## config.mk

```make
export PLATFORM = ihp-sg13g2
export DESIGN_NAME = async_req_arbiter
export DESIGN_NICKNAME = d
export VERILOG_FILES = /design/src/rtl/async_req_arbiter.sv
export SDC_FILE = /design/constraint.sdc
export NUM_CORES = 1
export LEC_CHECK = 0
export ABC_AREA = 1
export BUFFER_PORTS_ARGS = -buffer_cell sg13g2_buf_4
export CORE_UTILIZATION = 46
export CTS_CLUSTER_DIAMETER = 120
export CTS_CLUSTER_SIZE = 5
export DETAILED_ROUTE_END_ITERATION = 10
export PLACE_DENSITY = 0.7
export SLEW_MARGIN = 20
export SYNTH_ARGS = -nofsm -noshare
export SYNTH_HDL_FRONTEND = slang
export SYNTH_SLANG_ARGS = --single-unit
```

## constraint.sdc

```tcl
create_clock -name clk -period 1.17 [get_ports clk]
set_input_delay 0 -clock clk [delete_from_list [all_inputs] [get_ports clk]]
set_output_delay 0 -clock clk [all_outputs]
set_load 0.05 [all_outputs]
```

## src/rtl/async_req_arbiter.sv

```systemverilog
// Synchronizes asynchronous request lines, latches each rising edge as a pending
// event, and grants pending events round-robin to one shared resource until done.
module async_req_arbiter #(
    parameter int NUM_REQ = 4,
    parameter int STAGES  = 2,
    parameter int IDX_W   = $clog2(NUM_REQ)
) (
    input  logic               clk,
    input  logic               rst,
    input  logic [NUM_REQ-1:0] async_req_i,
    input  logic               done_i,
    output logic [NUM_REQ-1:0] gnt_o,
    output logic               gnt_valid_o,
    output logic [IDX_W-1:0]   gnt_idx_o,
    output logic [NUM_REQ-1:0] pending_o,
    output logic [NUM_REQ-1:0] drop_o
);

    localparam logic [0:0] ST_IDLE = 1'b0;
    localparam logic [0:0] ST_BUSY = 1'b1;

    (* ASYNC_REG = "TRUE" *) logic [NUM_REQ-1:0] sync_q [STAGES];
    logic [NUM_REQ-1:0] sync_d [STAGES];
    logic [NUM_REQ-1:0] prev_q, prev_d;
    logic [NUM_REQ-1:0] pending_q, pending_d;
    logic [NUM_REQ-1:0] drop_q, drop_d;
    logic [NUM_REQ-1:0] gnt_q, gnt_d;
    logic [IDX_W-1:0]   gnt_idx_q, gnt_idx_d;
    logic [IDX_W-1:0]   last_idx_q, last_idx_d;
    logic [0:0]         state_q, state_d;
    logic [NUM_REQ-1:0] sync, rise, clr;
    logic               win_found;
    logic [IDX_W-1:0]   win_idx;

    function automatic logic [IDX_W-1:0] wrap_idx(input logic [IDX_W-1:0] base, input int off);
        int sum;
        sum = int'(base) + off;
        if (sum >= NUM_REQ) sum -= NUM_REQ;
        return IDX_W'(sum);
    endfunction

    always_comb begin
        sync_d[0] = async_req_i;
        for (int s = 1; s < STAGES; s++) sync_d[s] = sync_q[s-1];
    end

    assign sync   = sync_q[STAGES-1];
    assign prev_d = sync;
    assign rise   = sync & ~prev_q;

    // Scan starts just after the last winner, so the previous owner is checked last.
    always_comb begin
        // NOTE: every signal driven here gets a default first, so no path leaves it unassigned and infers a latch.
        win_found = 1'b0;
        win_idx   = '0;
        for (int off = 1; off <= NUM_REQ; off++) begin
            if (!win_found && pending_q[wrap_idx(last_idx_q, off)]) begin
                win_found = 1'b1;
                win_idx   = wrap_idx(last_idx_q, off);
            end
        end
    end

    always_comb begin
        state_d    = state_q;
        gnt_d      = gnt_q;
        gnt_idx_d  = gnt_idx_q;
        last_idx_d = last_idx_q;
        clr        = '0;
        case (state_q)
            ST_IDLE: begin
                if (win_found) begin
                    gnt_d      = NUM_REQ'(1) << win_idx;
                    gnt_idx_d  = win_idx;
                    last_idx_d = win_idx;
                    clr        = NUM_REQ'(1) << win_idx;
                    state_d    = ST_BUSY;
                end
            end
            ST_BUSY: begin
                if (done_i) begin
                    gnt_d     = '0;
                    gnt_idx_d = '0;
                    state_d   = ST_IDLE;
                end
            end
            default: state_d = ST_IDLE;
        endcase
        // A new edge on the bit being granted survives; one on an untouched pending bit is merged.
        drop_d    = drop_q | (rise & pending_q & ~clr);
        pending_d = (pending_q & ~clr) | rise;
    end

    always_ff @(posedge clk) begin
        // NOTE: sequential state uses non-blocking assignments so every flop samples pre-edge values.
        if (rst) begin
            // NOTE: the synchronizer chain is cleared too, so a line already high at release reads as a fresh event.
            for (int s = 0; s < STAGES; s++) sync_q[s] <= '0;
            prev_q     <= '0;
            pending_q  <= '0;
            drop_q     <= '0;
            gnt_q      <= '0;
            gnt_idx_q  <= '0;
            last_idx_q <= IDX_W'(NUM_REQ - 1);
            state_q    <= ST_IDLE;
        end else begin
            for (int s = 0; s < STAGES; s++) sync_q[s] <= sync_d[s];
            prev_q     <= prev_d;
            pending_q  <= pending_d;
            drop_q     <= drop_d;
            gnt_q      <= gnt_d;
            gnt_idx_q  <= gnt_idx_d;
            last_idx_q <= last_idx_d;
            state_q    <= state_d;
        end
    end

    assign gnt_o       = gnt_q;
    assign gnt_valid_o = (state_q == ST_BUSY);
    assign gnt_idx_o   = gnt_idx_q;
    assign pending_o   = pending_q;
    assign drop_o      = drop_q;

endmodule

```

* Yosys cells after proc, flatten, opt, wreduce, memory -nomap -nowiden
Memories as Yosys holds them, arrays and structs flattened. Cells that the tools add are included. W data, S select, Z words.
Cells by class: add/subtract/negate cells 8, $lt $le $gt $ge 8, equal/unequal tests 2, shifts and indexed selects 1, mux-type cells 36, bitwise gates (word level) 11, reduce and logical (&&, ||, !) cells 8
Operator list (number):
- $mux W4 | 6
- $mux W2 | 10
- $and A4 B4 Y4 | 4
- $mux W1 | 13
- $lt A2 B3 Y1 const B | 4
- $ge A3 B3 Y1 const B | 3
- $bmux W1 S2 | 4
- $not A4 Y4 | 2
- $or A4 B4 Y4 | 2
- $pmux W4 S2 | 1
- $sub A2 B1 Y2 const B | 4
- $add A2 B2 Y3 const B | 2
- $add A2 B3 Y4 const B | 1
- $ge A4 B3 Y1 const B | 1
- $ne A2 B2 Y1 const B | 2
- $pmux W2 S2 | 1
- $reduce_and A2 Y1 | 2
- $shl A1 B2 Y4 const A | 1
- $add A2 B1 Y3 const B | 1
- $logic_and A1 B1 Y1 | 3
- $logic_not A1 Y1 | 3
- $or A1 B1 Y1 | 2
- $pmux W1 S2 | 1
- $not A1 Y1 | 1
Word-level totals: register bits 21, bits in writable memories 8, input bits 7, word-level logic and storage cells 82, memories 1
Memory list:
- sync_q | words 2, width 4, read ports 2, clocked after Yosys merged registers in 0, write ports 2, line 22 | (* ASYNC_REG = "TRUE" *) logic [NUM_REQ-1:0] sync_q [STAGES];

* Logic depth before layout (Yosys ltp)
Gate-level depths: netlist of the first run.
depth after elaboration 21, mapped depth 13

* Least setup slack after synthesis of the first run
OpenSTA, ideal clock, no wires.
path kind register -> register, from register pending_q[2], in the netlist pending_o[2], to register pending_q[1], in the netlist pending_o[1], arrival 1080 ps, data required time 1046 ps, slack -34 ps, stages on the path, launching flop included 12, clock period less this slack 1204 ps, path through dfrbpq_1 -> nand2_1 -> nand2_2 -> inv_2 -> nand2_1 -> nand2_2 -> nand2_1 -> nand3_1 -> nand2_2 -> nand3_1 -> a21oi_1 -> nor2_1
On the way: longest elaborated chain between the ends 18, elaborated cells between the ends (all ways) 28, classes of those cells shift (1); mux (18); bitwise (3); reduce/logical (6)
RTL lines:
- start, declared | line 25 | logic [NUM_REQ-1:0] pending_q, pending_d;
- start signal, assigned | line 109 | pending_q <= pending_d;
- $bmux W1 S2 | line 57 | if (!win_found && pending_q[wrap_idx(last_idx_q, off)]) begin
- $mux W1 (not written as such) | line 57
- $mux W1 | line 57
- $logic_not A1 Y1 | line 57
- $logic_and A1 B1 Y1 | line 57
- $mux W1 | line 57
- $logic_not A1 Y1 | line 57
- $logic_and A1 B1 Y1 | line 57
- [... 2 more ...]
- $logic_and A1 B1 Y1 | line 57
- $mux W2 | line 57
- $shl A1 B2 Y4 | line 76 | clr = NUM_REQ'(1) << win_idx;
- $mux W4 * | line 72 | if (win_found) begin
- $mux W4 * | line 70 | case (state_q)
- $not A4 Y4 * | line 91 | pending_d = (pending_q & ~clr) | rise;
- $and A4 B4 Y4 * | line 91
- $or A4 B4 Y4 * | line 91
Every way passes the cells marked *; elsewhere a longest branch is shown, timed or not. The select of a mux whose other input is x is not followed. A chain may end at the register's enable or synchronous reset.

* Worst setup path in the final report of the first run
from register last_idx_q[0], to register pending_q[1], in the netlist pending_o[1]
On the way: longest elaborated chain between the ends 21, elaborated cells between the ends (all ways) 44, classes of those cells add/sub (8); order compare (4); shift (1); mux (22); bitwise (3); reduce/logical (6)
RTL lines:
- start, declared | line 29 | logic [IDX_W-1:0] last_idx_q, last_idx_d;
- start signal, assigned | line 104 | last_idx_q <= IDX_W'(NUM_REQ - 1);
- start signal, assigned | line 113 | last_idx_q <= last_idx_d;
- $add A2 B1 Y3 | line 37 | sum = int'(base) + off;
- $ge A3 B3 Y1 / $sub A2 B1 Y2 (equally long branches) | line 38 | if (sum >= NUM_REQ) sum -= NUM_REQ;
- $mux W2 | line 38
- $bmux W1 S2 | line 57
- $mux W1 (not written as such) | line 57
- $mux W1 | line 57
- $logic_not A1 Y1 | line 57
- $logic_and A1 B1 Y1 | line 57
- [... 5 more ...]
- $logic_and A1 B1 Y1 | line 57
- $mux W2 | line 57
- $shl A1 B2 Y4 | line 76
- $mux W4 * | line 72
- $mux W4 * | line 70
- $not A4 Y4 * | line 91
- $and A4 B4 Y4 * | line 91
- $or A4 B4 Y4 * | line 91
Marks and branches as above.

==> summary.md, run 1 <==
| Metric | Value |
|---|---|
| Outcome | finished, violations left |
| Failing checks | setup timing |
| Peak VDD IR | 10.2 mV |
| GPL Wtd Cong | 0.488 |
| Most used DFF post-synth | dfrbpq_1 |
| Die Ht | about 110 um |
| Top Ports | 22 |
| Area post-placement | 0.00317 sq mm |
| Worst path required time | roughly 1300 ps |
| Final critical-path share of the clock period | 109% |
| Area of the mapped netlist | between 0.002 and 0.003 sq mm |
| Vias | roughly 1300 |
| GRT overflow | 0 |
| Worst setup endpoint | pending_o[1] |
| WL Metal4 | roughly 76 um |
| Ant diodes | 0 |
| Fin. Hold Viols | 0 |
| Final Skew | 3.96 ps |
| Post-route cell area | 0.00358 sq mm |
| Worst R2R End | pending_o[1] |
| H-tree levels | 3 |
| Worst R2R Setup Slack | -100 ps |
| Static leakage | approximately 130 nW |
| Placed cell count | 231 |
| Relative slew slack | 93.6% |
| CTS Root Cell | buf_4 |
| Die Wd | 110 um |
| CP Max Fanout | 8 |
| Finished Core Util | 66.5% |
| Register area share after synthesis | about 54% |
| Setup WS post-layout | -100 ps |
| DP Worst Slack | -140 ps |
| Post-DR wirelength/cell | 17.9 um |
| Leading cell type in the layout, fill and taps excluded | buf_4 |
| DR iter-0 viols | 69 |
| Routed Antenna Nets | 0 |
| FF-to-FF Start | last_idx_q[0] |
| Unrepaired setup endpoints after global routing | true |
| # nets final | 263 |
| Power per cell area | roughly 1000 mW/mm^2 |
| Initial antenna violation count | 0 |
| Metal2 WL | 2910 um |
| Commonest cells after routing, fill and taps aside | buf_4, nand2_1, tiehi, dfrbpq_1, inv_1 |
| CTS clk-pin slew, worst paths | 40 ps |
| Avg Inst Size Synth | around 15 sq um |
| Cell variety after synth | 22 |
| CTS tree | built |
| Row count | 19 |
| Core outline area | roughly 0.0054 sq mm |
| Worst-Skew Late Latency | around 220 ps |
| First-pass GRT wire length | 7620 um |
| Finished Layout Cells | 260 |
| Max Cap Viol | 0 |
| Flip-flop and latch count after synthesis | 29 |
| Die ar. | 0.0122 sq mm |
| Routed Wire Length | 4660 um |
| Class of the worst hold path | in2reg |
| Routed vias/inst | 4.85 |
| Syn Inst Count | 171 |
| Post-detail-place hpwl | 3390 um |
| Final min period | 1270 ps |
| Hold path startpoint | rst |
| IO buf count | 21 |
| Worst Path Arrival | ~1400 ps |
| Cts bufs inserted | 9 |
| All-Layer GR Usage | 5.74% |
| Reg2Reg Depth | 9 |
| Max Freq | just under 800 MHz |
| Kind of end point of the critical path | register |
| Worst setup path startpoint | last_idx_q[0] |
| Tap Count | 0 |
| Final setup fails | 16 |
| Ys Warns | 1 |
| Largest net degree at the start of global routing | 9 |
| Share of cells above drive strength 1 | a little under 30% |
| P&R area growth vs syn | 37.0% |
| Initial Util | 48.5% |
| Max-fanout violation count | 0 |
| Residual DRC | 0 |
| Clk sinks | 29 |
| Slew Limit Fails | 0 |
| DRT Pass-1 Iters | 4 |
| WS Path Type | reg2reg |
| Worst setup SP type | register |
| Top sig layer | Metal4 |
| Slew @ Worst Pin | 159 ps |
| DR WL Metal3 | 1670 um |
| CTS Buffer Depth | 2 |
| Vias in the first global route | 1326 |
## metrics by stage
step	setup TNS [ps]	hold WS (ps)	power, mW
global placement	-604	154	2.73
floorplan	0	90.1	2.45
global route	-2830	20.6	3.77
CTS	-297	13.8	3.40
detailed placement	-1260	154	2.75
finish	-1150	19.0	3.56
## report_power, final
group | internal (mW) | switching (mW)
clock | 0.317 | 0.243
sequential | 1.55 | 0.0903
combinational | 0.546 | 0.811
## routing by layer
layer	global-route usage (%)	vias to the layer above
Metal3	7.81	18
Metal4	0	0
Metal5	0	-
Metal1	-	696
Metal2	16.3	548
## how the worst min path moves through the flow
stage	slack [ps]	cells past startpoint	endpoint
CTS	10	3	pending_o[3]
global route	20	3	sync_q[0][7]
global placement	150	2	sync_q[0][2]
floorplan	90	1	sync_q[0][0]
detailed placement	150	2	sync_q[0][0]
finish	20	3	sync_q[0][7]
## cell usage after synthesis (2+ instances only)
cell       n  area share (%)
nand2_1   40              11
buf_1      3            0.83
dfrbpq_1  29              54
a21oi_1   17             5.9
nor2_2     2            0.83
nor3_1     2            0.69
nand3_1   11             3.8
nor2_1    19             5.3
nand2_2    9             3.8
inv_1     20             4.2
nor2b_1    8             2.8
## flip-flops by register name, summed over array words and instances, names as in the netlist
signal and count:
gnt_idx_o 2, gnt_o 4, gnt_valid_o 1, last_idx_q 2
prev_q 4, drop_o 4, pending_o 4, sync_q 8
## timing repair
action / in CTS / in global routing
hold buffers: 5 / 0
gates resized for setup: 11 / 13
cloned: 0 / 0
pin swaps: 3 / 10
endpoints found under the hold margin: 6 / 0
endpoints found under the setup margin: 15 / 16
setup buffers: 3 / 6
## worst max-delay path, stage by stage (launching register included)
cell and delay [ps]:
dfrbpq_2 230, buf_2 110, xnor2_1 120, buf_1 100, nor3_2 120, nor2_2 70
a21oi_2 90, nand3_1 160, a21oi_1 120, nor2_1 40
## cells by family (layout without fill, tap and decap cells)
logic type,count (synthesis),in the layout,share of synthesized area [%]
AOI/OAI and AO/OA,18,18,6.46
xor gates and xnor gates,2,2,1.11
buffers and inverters,26,87,7.44
DFF,29,29,54.4
other,1,29,0.278
and+or+nand+nor,95,95,30.3
## area by class of cell
cell class                 instances  area (sq um)
inverter                          22           127
clock inverter                     3          16.3
sequential                        29          1430
clock buffer                      12           152
multi-input combinational        115          1050
fill                             277          1800
tie                               29           210
timing repair buffer              50           586
Note: power is estimated with default switching activity, not from simulation.
==> run 2, diff against run 1 <==
--- a/config.mk
+++ b/config.mk
@@ -11,7 +11,7 @@
 export CTS_CLUSTER_DIAMETER = 120
 export CTS_CLUSTER_SIZE = 5
 export DETAILED_ROUTE_END_ITERATION = 10
-export PLACE_DENSITY = 0.7
+export PLACE_DENSITY = 0.68
 export SLEW_MARGIN = 20
 export SYNTH_ARGS = -nofsm -noshare
 export SYNTH_HDL_FRONTEND = slang
==> constraint.sdc (replaced) <==
create_clock -name clk -period 1.35 [get_ports clk]
set_input_delay 0 -clock clk [delete_from_list [all_inputs] [get_ports clk]]
set_output_delay 0 -clock clk [all_outputs]
set_load 0.05 [all_outputs]
==> summary.md, run 2 (synthesis results as in run 1) <==
| Metric | Value |
|---|---|
| Outcome | finished clean |
| Clk sinks | 29 |
| Largest reg by FF count | sync_q |
| CP peak stage delay | between 200 and 250 ps |
| All-Layer GR Usage | 5.23% |
| Class of the worst hold path | in2reg |
| Crit path max-delay family | simple AND/OR/NAND/NOR gates |
| H-tree levels | 3 |
| Die Wd | 110 um |
| Final min period | 1240 ps |
| Clk pwr share | between 15 and 20% |
| Post-detail-place hpwl | 3240 um |
| Fin. Hold Viols | 0 |
| Ant diodes | 0 |
| Slowest CP cell | dfrbpq_2 |
| Vias in the first global route | between 1000 and 1500 |
| Routed Wire Length | roughly 4100 um |
| Relative slew slack | 94.0% |
| Largest net degree at the start of global routing | 9 |
| Static leakage | ~140 nW |
| DR iter-0 viols | 97 |
| Commonest cells after routing, fill and taps aside | nand2_1, buf_4, tiehi, dfrbpq_1, inv_1 |
| CTS Buffer Depth | 2 |
| CP Max Fanout | 6 |
| Final critical-path share of the clock period | between 90% and 100% |
| Final setup fails | 0 |
| GRT overflow | 0 |
| # nets final | roughly 250 |
| WS Path Type | reg2reg |
| Finished Layout Cells | 245 |
| WL Metal4 | 105 um |
| Worst path required time | 1440 ps |
| Psw | 0.883 mW |
| Final Skew | 2.71 ps |
| Kind of end point of the critical path | register |
| Tap Count | 0 |
| P&R area growth vs syn | 31.1% |
| Metal2 WL | roughly 2500 um |
| Vias | 1191 |
| Leading cell type in the layout, fill and taps excluded | nand2_1 |
| Top Ports | 22 |
| Routed vias/inst | ~5 |
| DRT Pass-1 Iters | 4 |
| Cts bufs inserted | 9 |
| DP Worst Slack | 38.0 ps |
| Routed Antenna Nets | 0 |
| CTS clk-pin slew, worst paths | 30 ps |
| Die ar. | 0.0122 sq mm |
| GPL Wtd Cong | 0.471 |
| CTS tree | built |
| Post-DR wirelength/cell | 16.9 um |
| Share of cells above drive strength 1 | 21.2% |
| Worst Path Arrival | 1330 ps |
| Power Total | 2.83 mW |
| Fillcell total | ~280 |
| Most frequent CP cell | nand2_1 |
| Power per cell area | between 800 and 900 mW/mm^2 |
| Max Cap Viol | 0 |
| Top sig layer | Metal5 |
| Slew Limit Fails | 0 |
| P_int | around 1.9 mW |
| Max FFs per register | 8 |
| Core outline area | 0.00538 sq mm |
| Worst-Skew Late Latency | 210 ps |
| Max-fanout violation count | 0 |
| Peak VDD IR | around 5.0 mV |
| DR WL Metal3 | 1490 um |
| Setup WS post-layout | 113 ps |
| CTS Root Cell | buf_4 |
| Residual DRC | 0 |
| Initial antenna violation count | 0 |
| First-pass GRT wire length | 6800 um |
| Combinational Power Share | 34.1% |
| Sw Share | 31.2% |
| Slew @ Worst Pin | 151 ps |
| Worst setup SP type | register |
| Sequential share of power | 50.1% |
| Crit path cell chain | buf_4 -> xnor2_1 -> nand2_2 -> nand2_1 -> inv_1 -> nand2_1 -> nand2_1 -> nand2_2 -> nand3_1 -> nand3_1 -> a21oi_1 |
| Placed cell count | 222 |
| Die Ht | between 100 and 150 um |
| Initial Util | 48.5% |
| Max Freq | 808 MHz |
| Buf+Inv Stages, Crit Path | 2 |
| Row count | 19 |
| IO buf count | 21 |
[run 2: cell types whose count changed in the layout (fill, tap and decap cells not counted), sizes merged]
cell | before | now
dlygate4sd3 | 5 | 9
buf | 57 | 38
[run 2: through the flow]
stage	setup TNS, ps	instance area [sq um]	hold slack (ps)	utilization, %
floorplan	0	2810	90.1	-
global placement	0	3100	152	57.6
detailed placement	0	3100	155	57.6
CTS	0	3390	17.9	63.1
global route	-5.50	3420	6.28	63.6
finish	0	3420	24.0	63.6
[run 2: layer usage]
| layer | vias to the layer above | GRT usage [%] |
|---|---|---|
| Metal5 | - | 0 |
| Metal3 | 34 | 7.19 |
| Metal2 | 489 | 14.6 |
| Metal1 | 666 | - |
| Metal4 | 2 | 0.119 |
[run 2: what timing repair did]
action | 4_1_cts | 5_1_grt
hold buffers | 9 | 0
resized for setup | 0 | 5
hold endpoints to repair | 5 | 0
setup buffers | 0 | 2
setup endpoints to repair | 0 | 14
[run 2: worst paths after layout]
check / start / to / slack, ps / cells after the start
setup / recovery: last_idx_q[0] / drop_o[3] / 110 / 11
hold / removal: done_i / gnt_valid_o / 20 / 4
setup reg to reg: last_idx_q[0] / drop_o[3] / 110 / 11
hold reg to reg: sync_q[0][0] / sync_q[0][4] / 260 / 1
[run 2: power by group through the flow]
stage	Sequential, mW	Combinational (mW)	Clock, mW
detailed placement	1.43	0.918	0
global route	1.43	1.06	0.505
floorplan	1.56	0.555	0
global placement	1.43	0.902	0
finish	1.42	0.966	0.448
CTS	1.42	0.936	0.466
[run 2: worst register-to-register path: stages (launching register included)]
cell and delay (ps):
dfrbpq_2 220, buf_4 120, xnor2_1 130, nand2_2 70, nand2_1 60, inv_1 50, nand2_1 40, nand2_1 70
nand2_2 70, nand3_1 150, nand3_1 70, a21oi_1 60
[run 2: area by class of cell]
type	count	area, sq um	share of cell area, %
flip-flops and latches	29	1420	41.6
inverters	22	127	3.71
repair buffers	38	519	15.2
tie cells	29	210	6.15
clock inverters	3	16.3	0.477
clock buffers	9	131	3.82
multi-input cells	115	994	29.1
==> run 3, diff against run 2 <==
--- a/config.mk
+++ b/config.mk
@@ -7,10 +7,12 @@
 export LEC_CHECK = 0
 export ABC_AREA = 1
 export BUFFER_PORTS_ARGS = -buffer_cell sg13g2_buf_4
+export CAP_MARGIN = 10
 export CORE_UTILIZATION = 46
 export CTS_CLUSTER_DIAMETER = 120
 export CTS_CLUSTER_SIZE = 5
 export DETAILED_ROUTE_END_ITERATION = 10
+export GPL_TIMING_DRIVEN = 0
 export PLACE_DENSITY = 0.68
 export SLEW_MARGIN = 20
 export SYNTH_ARGS = -nofsm -noshare
==> summary.md, run 3 (synthesis results as in run 1) <==
| Metric | Value |
|---|---|
| Slew Limit Fails | 0 |
| Commonest cells after routing, fill and taps aside | buf_4, tiehi, nand2_1, dfrbpq_1, inv_1 |
| DR WL Metal3 | 1590 um |
| Vias in the first global route | 1182 |
| Outcome | finished clean |
| CTS Buffer Depth | 2 |
| Slowest CP cell | dfrbpq_2 |
| All-Layer GR Usage | 5.29% |
| GRT overflow | 0 |
| Slew @ Worst Pin | roughly 160 ps |
| Largest reg by FF count | sync_q |
| Largest net degree at the start of global routing | 9 |
| Metal3 Use GR | 6.98% |
| FF-to-FF Start | last_idx_q[0] |
| Fin. Hold Viols | 0 |
| Max-fanout violation count | 0 |
| Final Skew | 2.40 ps |
| Hold path startpoint | done_i |
| Routed Antenna Nets | 0 |
| Share of cells above drive strength 1 | 25.8% |
| Worst-Skew Late Latency | 210 ps |
| Max FFs per register | 8 |
| IO buf count | 20 |
| Max Cap Viol | 0 |
| Buf+Inv Stages, Crit Path | 4 |
| # nets final | between 200 and 300 |
| Most frequent CP cell | nand2_2 |
| Crit path max-delay family | simple AND/OR/NAND/NOR gates |
| Final min period | between 1000 and 1500 ps |
| Static leakage | 136 nW |
| Routed vias/inst | between 4 and 5 |
| Crit path cell chain | buf_16 -> buf_16 -> nand2_1 -> nand2_2 -> nand2_2 -> nand2_2 -> nor3_2 -> buf_1 -> a21oi_2 -> nand3_1 -> buf_4 -> nand3_1 -> a21oi_1 |
| Die Ht | approximately 110 um |
| Vias | ~1200 |
| Initial antenna violation count | 0 |
| Final critical-path share of the clock period | 96.8% |
| GPL Wtd Cong | 0.457 |
| Relative slew slack | 93.5% |
| Post-DR wirelength/cell | 17.7 um |
| Max Freq | roughly 770 MHz |
| Unrepaired setup endpoints after global routing | true |
| Class of the worst hold path | in2reg |
| CP peak stage delay | about 210 ps |
| Kind of end point of the critical path | register |
| CP Max Fanout | 8 |
| Metal2 usage | 15.3% |
| Clk sinks | 29 |
| Initial Util | 48.5% |
| Worst R2R End | drop_o[1] |
| Worst setup SP type | register |
| Hold path cells | 4 |
| Metal2 WL | approximately 2700 um |
| Cts bufs inserted | 9 |
| Top Ports | 22 |
| Reg2Reg Depth | 13 |
| Worst setup endpoint | drop_o[1] |
| CTS clk-pin slew, worst paths | roughly 30 ps |
| Ant diodes | 0 |
| Setup WS post-layout | 43.0 ps |
| H-tree levels | 3 |
| Die ar. | 0.0122 sq mm |
| DP Worst Slack | -174 ps |
| Finished Core Util | 65.7% |
| Worst setup path startpoint | last_idx_q[0] |
| CTS tree | built |
| Final setup fails | 0 |
| Top Usage Layer GRT | Metal2 |
| Worst path required time | 1430 ps |
| Power per cell area | around 860 mW/mm^2 |
| Leading cell type in the layout, fill and taps excluded | buf_4 |
| Core outline area | 0.00538 sq mm |
| Metal4 usage | 0% |
| Worst Path Arrival | 1390 ps |
| Peak VDD IR | 8.97 mV |
| Post-detail-place hpwl | 3320 um |
| DR iter-0 viols | 31 |
| P&R area growth vs syn | 35.3% |
| Row count | 19 |
| First-pass GRT wire length | 6880 um |
| Residual DRC | 0 |
| Critical path depth | 13 |
| DRT Pass-1 Iters | 4 |
| Routed Wire Length | 4380 um |
| Worst R2R Setup Slack | 40 ps |
| Tap Count | 0 |
| WS Path Type | reg2reg |
| Die Wd | 110 um |
| WL Metal4 | 131 um |
| CTS Root Cell | buf_4 |
==> run 3: worst min-delay path by stage <==
stage | slack, ps | end
3_3_place_gp | 150 | sync_q[0][1]
6_report | 30 | gnt_valid_o
5_1_grt | 30 | gnt_valid_o
2_1_floorplan | 90 | sync_q[0][0]
3_5_place_dp | 160 | pending_o[3]
4_1_cts | 20 | gnt_valid_o
==> run 3: area by class of cell <==
| type | count | area [sq um] |
|---|---|---|
| clock buffer | 9 | 131 |
| timing repair buffer | 37 | 521 |
| sequential | 29 | 1420 |
| fill | 285 | 1850 |
| multi-input combinational | 115 | 1040 |
| clock inverter | 3 | 16.3 |
| tie | 29 | 210 |
| inverter | 22 | 127 |
| buffer | 4 | 67.1 |
==> run 3: tightest hold or removal path, stage by stage <==
cell	delay, ps
buf_4	60
nand2_1	50
inv_1	50
nor3_1	40
==> run 3: repair_timing <==
action                                  in CTS  in global routing
pin swaps                                    0                 12
setup buffers                                1                  8
hold buffers                                 5                  0
endpoints found under the setup margin      15                 11
gates resized for setup                      4                 14
endpoints found under the hold margin        7                  0
==> run 3: metrics by stage <==
stage / hold WS (ps) / power [mW] / cells / instance area (sq um) / setup TNS, ps
5_1_grt: 29.0 / 3.19 / 248 / 3530 / -133
3_3_place_gp: 154 / 2.36 / 219 / 3100 / 0
4_1_cts: 18.5 / 2.89 / 241 / 3400 / 0
6_report: 28.4 / 3.03 / 248 / 3530 / 0
2_1_floorplan: 90.1 / 2.12 / 199 / 2810 / 0
3_5_place_dp: 157 / 2.39 / 223 / 3130 / -1660
==> run 3: per-layer routing <==
metal	part of all wire (%)	up-vias
Metal1	-	675
Metal2	61	498
Metal3	36	24
Metal4	3.0	0
Metal5	0	-
==> run 3: report_power, final <==
group,switching (mW),total (mW),internal [mW]
sequential,0.0741,1.42,1.34
combinational,0.669,1.16,0.495
clock,0.195,0.445,0.249
total,0.939,3.03,2.09
